**config.mk**
```make
export PLATFORM = ihp-sg13g2
export DESIGN_NAME = noc_router_3port
export DESIGN_NICKNAME = d
export VERILOG_FILES = /design/src/rtl/noc_router_3port_pkg.sv /design/src/rtl/noc_router_3port_fifo.sv /design/src/rtl/noc_router_3port.sv
export SDC_FILE = /design/constraint.sdc
export NUM_CORES = 2
export LEC_CHECK = 0
export BUFFER_PORTS_ARGS = -buffer_cell sg13g2_buf_2
export CAP_MARGIN = 20
export CORE_MARGIN = 30
export CORE_UTILIZATION = 46
export CTS_BUF_LIST = sg13g2_buf_4 sg13g2_buf_8 sg13g2_buf_16
export DETAILED_ROUTE_END_ITERATION = 8
export HOLD_SLACK_MARGIN = 0.06
export PLACE_DENSITY_LB_ADDON = 0.3
export RECOVER_POWER = 100
export SLEW_MARGIN = 20
export SYNTH_ARGS = -nofsm -noshare
export SYNTH_HDL_FRONTEND = slang
export SYNTH_SLANG_ARGS = --single-unit
```
**constraint.sdc**
```tcl
create_clock -name clk -period 2.7 [get_ports clk]
set_clock_uncertainty 0.2 [all_clocks]
set_input_delay 0 -clock clk [delete_from_list [all_inputs] [get_ports clk]]
set_output_delay 0 -clock clk [all_outputs]
set_load 0.05 [all_outputs]
```
**src/rtl/noc_router_3port_pkg.sv**
```systemverilog
// Shared constants and helpers for the 3-port NoC router.
package noc_router_3port_pkg;

   localparam int NPORTS = 3;

   // Port indices, also the round-robin scan order.
   localparam logic [1:0] PORT_E = 2'd0;
   localparam logic [1:0] PORT_W = 2'd1;
   localparam logic [1:0] PORT_L = 2'd2;

   // The destination address occupies the top DEST_W bits of a flit.
   localparam int DEST_W = 2;

   // Output port for a destination, seen from the node with address id.
   function automatic logic [1:0] route_port(input logic [DEST_W-1:0] dest,
                                             input logic [DEST_W-1:0] id);
      if (dest > id) return PORT_E;
      if (dest < id) return PORT_W;
      return PORT_L;
   endfunction

   // Next port in round-robin order E -> W -> L -> E.
   function automatic logic [1:0] rr_next(input logic [1:0] p);
      return (p == PORT_L) ? PORT_E : p + 2'd1;
   endfunction

endpackage

```
**src/rtl/noc_router_3port_fifo.sv**
```systemverilog
// Synchronous input FIFO; the head entry is visible combinationally on data_o.
module noc_fifo #(
   parameter int WIDTH = 16,
   parameter int DEPTH = 32
) (
   input  logic             clk_i,
   input  logic             rst_ni,
   input  logic             wr_i,
   input  logic             rd_i,
   input  logic [WIDTH-1:0] data_i,
   output logic [WIDTH-1:0] data_o,
   output logic             empty_o,
   output logic             full_o,
   output logic             almost_full_o
);
   localparam int AW = (DEPTH > 1) ? $clog2(DEPTH) : 1;
   localparam int CW = $clog2(DEPTH + 1);

   logic [WIDTH-1:0] mem_q [DEPTH];
   logic [AW-1:0]    wptr_q, wptr_d, rptr_q, rptr_d;
   logic [CW-1:0]    cnt_q, cnt_d;
   logic             wr_en, rd_en;

   // Writes into a full FIFO are dropped; reads from an empty one are ignored.
   assign wr_en         = wr_i && !full_o;
   assign rd_en         = rd_i && !empty_o;
   assign data_o        = mem_q[rptr_q];
   assign empty_o       = (cnt_q == '0);
   assign full_o        = (cnt_q == CW'(DEPTH));
   assign almost_full_o = (cnt_q >= CW'(DEPTH - 2));

   // Next pointers wrap at DEPTH so non-power-of-two depths also work.
   always_comb begin
      wptr_d = wptr_q;
      rptr_d = rptr_q;
      if (wr_en) wptr_d = (wptr_q == AW'(DEPTH - 1)) ? '0 : wptr_q + 1'b1;
      if (rd_en) rptr_d = (rptr_q == AW'(DEPTH - 1)) ? '0 : rptr_q + 1'b1;
      cnt_d = cnt_q + CW'(wr_en) - CW'(rd_en);
   end

   // Storage array needs no reset; only occupied entries are ever read out.
   always_ff @(posedge clk_i) begin
      if (wr_en) mem_q[wptr_q] <= data_i;
   end

   // Pointer and occupancy state; reset empties the FIFO.
   always_ff @(posedge clk_i or negedge rst_ni) begin
      if (!rst_ni) begin
         wptr_q <= '0;
         rptr_q <= '0;
         cnt_q  <= '0;
      end else begin
         wptr_q <= wptr_d;
         rptr_q <= rptr_d;
         cnt_q  <= cnt_d;
      end
   end

endmodule

```
**src/rtl/noc_router_3port.sv**
```systemverilog
// 3-port (E/W/L) NoC router: input FIFOs, destination routing,
// per-output round-robin arbitration and registered outputs.
module noc_router_3port
   import noc_router_3port_pkg::*;
#(
   parameter int         WIDTH = 16,
   parameter int         DEPTH = 32,
   parameter logic [1:0] ID    = 2'b00
) (
   input  logic             clk,
   input  logic             reset,
   input  logic             writeE,
   input  logic             writeW,
   input  logic             writeL,
   input  logic             readFullE,
   input  logic             readFullW,
   input  logic             readFullL,
   input  logic             read_almostfullE,
   input  logic             read_almostfullW,
   input  logic             read_almostfullL,
   input  logic [WIDTH-1:0] dataInE,
   input  logic [WIDTH-1:0] dataInW,
   input  logic [WIDTH-1:0] dataInL,
   output logic [WIDTH-1:0] dataOutE,
   output logic [WIDTH-1:0] dataOutW,
   output logic [WIDTH-1:0] dataOutL,
   output logic             writeOutE,
   output logic             writeOutW,
   output logic             writeOutL,
   output logic             fullE,
   output logic             almost_fullE,
   output logic             fullW,
   output logic             almost_fullW,
   output logic             fullL,
   output logic             almost_fullL
);
   logic [NPORTS-1:0]             wr, empty, full, afull, pop, elig;
   logic [NPORTS-1:0][WIDTH-1:0]  din, head;
   logic [NPORTS-1:0][NPORTS-1:0] req;                // req[out][in]
   logic [NPORTS-1:0][1:0]        rr_q, rr_d;
   logic [NPORTS-1:0][WIDTH-1:0]  dout_q, dout_d;
   logic [NPORTS-1:0]             wout_q, wout_d;

   assign wr   = {writeL, writeW, writeE};
   assign din  = {dataInL, dataInW, dataInE};
   // Back off while the downstream FIFO is full or almost full, leaving room for in-flight flits.
   assign elig = ~({readFullL, readFullW, readFullE} |
                   {read_almostfullL, read_almostfullW, read_almostfullE});

   for (genvar p = 0; p < NPORTS; p++) begin : g_fifo
      noc_fifo #(.WIDTH(WIDTH), .DEPTH(DEPTH)) u_fifo (
         .clk_i        (clk),
         .rst_ni       (reset),
         .wr_i         (wr[p]),
         .rd_i         (pop[p]),
         .data_i       (din[p]),
         .data_o       (head[p]),
         .empty_o      (empty[p]),
         .full_o       (full[p]),
         .almost_full_o(afull[p])
      );
   end

   // Each non-empty head requests the one output its destination selects.
   always_comb begin
      req = '0;
      for (int i = 0; i < NPORTS; i++)
         if (!empty[i]) req[route_port(head[i][WIDTH-1 -: DEST_W], ID)][i] = 1'b1;
   end

   // Round-robin grant per output starting at rr_q; a grant pops its head the same cycle.
   always_comb begin
      logic [1:0] cand;
      logic       found;
      rr_d   = rr_q;
      dout_d = dout_q;
      wout_d = '0;
      pop    = '0;
      cand   = PORT_E;
      found  = 1'b0;
      for (int o = 0; o < NPORTS; o++) begin
         cand  = rr_q[o];
         found = 1'b0;
         for (int k = 0; k < NPORTS; k++) begin
            if (elig[o] && !found && req[o][cand]) begin
               found     = 1'b1;
               wout_d[o] = 1'b1;
               dout_d[o] = head[cand];
               pop[cand] = 1'b1;
               rr_d[o]   = rr_next(cand);
            end
            cand = rr_next(cand);
         end
      end
   end

   // Output registers and arbitration pointers.
   always_ff @(posedge clk or negedge reset) begin
      if (!reset) begin
         rr_q   <= {NPORTS{PORT_E}};
         dout_q <= '0;
         wout_q <= '0;
      end else begin
         rr_q   <= rr_d;
         dout_q <= dout_d;
         wout_q <= wout_d;
      end
   end

   assign dataOutE     = dout_q[PORT_E];
   assign dataOutW     = dout_q[PORT_W];
   assign dataOutL     = dout_q[PORT_L];
   assign writeOutE    = wout_q[PORT_E];
   assign writeOutW    = wout_q[PORT_W];
   assign writeOutL    = wout_q[PORT_L];
   assign fullE        = full[PORT_E];
   assign fullW        = full[PORT_W];
   assign fullL        = full[PORT_L];
   assign almost_fullE = afull[PORT_E];
   assign almost_fullW = afull[PORT_W];
   assign almost_fullL = afull[PORT_L];

endmodule

```
==> metrics <==
die area 373800 um2; Num CTS Buffers 252; ANT nets after route 0; Max clock buf depth 4; Leakage 9741 nW; Worst setup SP type flop; Starting Density 46.31%; RR Startpoint g_fifo[2].u_fifo.rptr_q[2]$_DFFE_PN0P_; critical setup path kind reg -> reg; pwr dens 610.4 nW/um2; CTS tree built; Tap Cells 0; Worst-Skew Late Latency 0.46 ns; Total GRT Usage 9.276%; Remaining Overflow, GRT 0; maxcap violations 0; fraction of layout cells with a size suffix above 1 6.349%; #FFs+latches synth 1622; RD Place Congestion 0.4830; Synth cell types 42; r2r worst-path depth 13; Hold Path Cell Cnt 1; achievable frequency 0.3844 GHz; area of the multi-input gates 53890 um2; overall die height 611.4 um; Hold Path End g_fifo[2].u_fifo.cnt_q[4]$_DFF_PN0_; die width 611.4 um; worst r2r dst g_fifo[1].u_fifo.cnt_q[2]$_DFF_PN0_; Arrival @ worst endpoint 2.71 ns; hold_sp g_fifo[2].u_fifo.cnt_q[4]$_DFF_PN0_; Metal3 wire len 123800 um; mean routed wirelength per cell 37.69 um; syn_area_per_cell 27.29 um2; Util after Layout 54.93%; max layer used Metal5; drc violations 0; dpl cells 6836; final wirelength 273800 um; crit path max fanout 8; wl on Metal2 144700 um; Seq. cell area 79460 um2; crit path capture type flop; antenna violations before repair 8; Slew Limit Fails 0; Final Cycle Share 96.35%; required time of the critical path 2.81 ns; status finished with violations; IO Port Bufs 96; Synth warnings 1; Metal4 wire length 5253 um; H-Tree Depth 5; fillers 14.90k; max-fanout violation count 1; R2R Setup Slk 0.1 ns; Max VDD drop 0.01452 V; Syn-to-layout area delta 18.63%; Post-DP HPWL 202700 um; DRT Pass-1 Iters 5; clk root buf buf_16; final hold violation count 0; vias in the first global route 49.09k; failing checks fanout limit; sequential area share after synthesis 56.82%; Final min period 2.601 ns; Gate Count Post-Synth 5125; core area 302000 um2; Clock Pin Slew Worst Setup and Hold Paths 0.02 ns; Sink Count 1622; min-delay worst type reg -> reg; Setup Viol. Count Final 0; initial drt markers 2195; Non-Filler Instances 7264; io pins 116; Synth Flop Type dfrbpq_1; post-synthesis cell area 139900 um2; Slew HR 74.78%; Vias/cell 6.224; first-pass GRT wire length 399500 um; maximum number of pins on one net before global-route repair 17; nets 7310; Worst Tran Pin Value 0.6323 ns; worst hold margin 0.09671 ns; num rows 145; Vias 45.21k
## power breakdown
| group | internal [mW] | switching, mW | total, mW |
|---|---|---|---|
| Combinational | 16.8 | 12.3 | 29.1 |
| Sequential | 46.8 | 3.88 | 50.7 |
| Clock | 14.2 | 7.32 | 21.5 |
| Total | 77.7 | 23.5 | 101 |
## cell families (layout without fill, tap and decap cells)
group,count (synthesis),count (layout),synth area share (%)
flip-flops,1622,1622,56.82
AO/OA/AOI/OAI,196,196,1.483
XOR/XNOR,49,49,0.5086
buffers and inverters,720,1305,4.645
AND/OR/NAND/NOR,463,463,2.962
multiplexers,2073,2073,33.58
other,2,1556,0.01038
## per-stage QoR
stage          total power [mW]  setup TNS, ns  cell area, um2  worst slack [ns]
2_1_floorplan             72.19              0          151100            0.4233
3_3_place_gp              79.04              0          151900           0.03500
3_5_place_dp              79.58              0          151900           0.01903
4_1_cts                   101.3              0          166000         0.0003588
5_1_grt                   105.0       -0.07951          165900          -0.02752
6_report                  101.3              0          165900           0.09858
## placed cells by master (no fill, tap or decap), drive strengths merged, types with 8 or more instances in the layout
cell type	instances
xor2	8
dlygate4sd3	132
nand4	20
nand3	43
xnor2	41
inv	57
and2	49
a221oi	31
and3	9
nand2b	20
nor3	26
o21ai	42
buf	1116
a21o	15
mux4	468
nor2b	26
dfrbpq	1622
mux2	1605
or2	16
tiehi	1536
a21oi	70
nor2	100
tielo	17
nand2	119
a22oi	38
nor4	18
## registers in the layout (all words and copies together), names as in the netlist
register,cells
g_fifo.u_fifo.mem_q,1536
dataOutE,16
g_fifo.u_fifo.rptr_q,15
wout_q,2
rr_q,4
g_fifo.u_fifo.wptr_q,15
g_fifo.u_fifo.cnt_q,18
dataOutL,16
## worst max-delay path, cell delays in order, from the launching register on
cell	delay, ns
dfrbpq_1	0.22
buf_8	0.12
buf_4	0.13
mux4_1	0.23
mux2_1	0.16
nor4_2	0.17
or4_1	0.24
nand3_1	0.21
and2_1	0.13
o21ai_1	0.18
nand2_2	0.10
buf_8	0.11
mux2_1	0.14
xor2_1	0.10
## cells in the mapped netlist, types with 2 or more instances
| cell | n | area [um2] |
|---|---|---|
| and4_1 | 5 | 72.58 |
| nand4_1 | 20 | 217.7 |
| nor2b_1 | 26 | 235.9 |
| buf_1 | 327 | 2373 |
| xor2_1 | 8 | 116.1 |
| nor3_1 | 24 | 217.7 |
| a21oi_1 | 69 | 626.0 |
| buf_2 | 250 | 2268 |
| buf_16 | 6 | 272.2 |
| o21ai_1 | 42 | 381.0 |
| xnor2_1 | 41 | 595.1 |
| dfrbpq_1 | 1622 | 79460 |
| mux2_2 | 2 | 39.92 |
| buf_8 | 11 | 259.5 |
| nand2b_1 | 19 | 172.4 |
| a21o_1 | 15 | 190.5 |
| nor2_2 | 3 | 32.66 |
| nor3_2 | 2 | 32.66 |
| nand3_1 | 43 | 390.1 |
| a221oi_1 | 31 | 450.0 |
| nand2_1 | 117 | 849.1 |
| inv_1 | 55 | 299.4 |
| or2_1 | 16 | 145.2 |
| and2_1 | 49 | 444.5 |
| nor4_1 | 7 | 76.20 |
| or3_1 | 6 | 76.20 |
| mux4_1 | 468 | 17830 |
| mux2_1 | 1603 | 29080 |
| or4_1 | 5 | 72.58 |
| and3_1 | 8 | 101.6 |
| nand2_2 | 2 | 21.77 |
| buf_4 | 70 | 1016 |
| nor2_1 | 97 | 704.0 |
| nor4_2 | 11 | 239.5 |
| a22oi_1 | 38 | 412.2 |
## timing repair
action | in CTS | in global routing
setup buffers | 1 | 28
endpoints found under the setup margin | 2 | 55
endpoints found under the hold margin | 1571 | 0
hold buffers | 132 | 0
gates resized for setup | 0 | 19
pin swaps | 2 | 16
## worst max-delay path by stage
stage                                                      start                                   to  slack, ns  cells after the start
after floorplan           g_fifo[2].u_fifo.rptr_q[0]$_DFFE_PN0P_              dataOutE[6]$_DFFE_PN0P_       0.42                     11
after global placement    g_fifo[1].u_fifo.rptr_q[2]$_DFFE_PN0P_             dataOutL[10]$_DFFE_PN0P_       0.03                     12
after detailed placement  g_fifo[1].u_fifo.rptr_q[2]$_DFFE_PN0P_              dataOutL[9]$_DFFE_PN0P_       0.02                     12
after CTS                 g_fifo[0].u_fifo.rptr_q[0]$_DFFE_PN0P_             dataOutL[10]$_DFFE_PN0P_     0.0004                     12
after global routing      g_fifo[2].u_fifo.rptr_q[2]$_DFFE_PN0P_  g_fifo[1].u_fifo.cnt_q[2]$_DFF_PN0_      -0.03                     13
final                     g_fifo[2].u_fifo.rptr_q[2]$_DFFE_PN0P_  g_fifo[1].u_fifo.cnt_q[2]$_DFF_PN0_        0.1                     13
## cell type report
cell class              count  share of cell area, %
flip-flops and latches   1622                  47.89
multi-input cells        2781                  32.48
clock buffers             263                  7.191
tie cells                1553                  6.794
repair buffers            985                  5.443
inverters                  56                 0.1848
diodes                      3               0.009843
clock inverters             1               0.004374
## per-layer routing
metal	global-route usage (%)	vias up
Metal1	-	23170
Metal2	22.33	21310
Metal3	15.30	723
Metal4	0.1058	10
Metal5	0	-
Power figures use the tool's default switching activity.
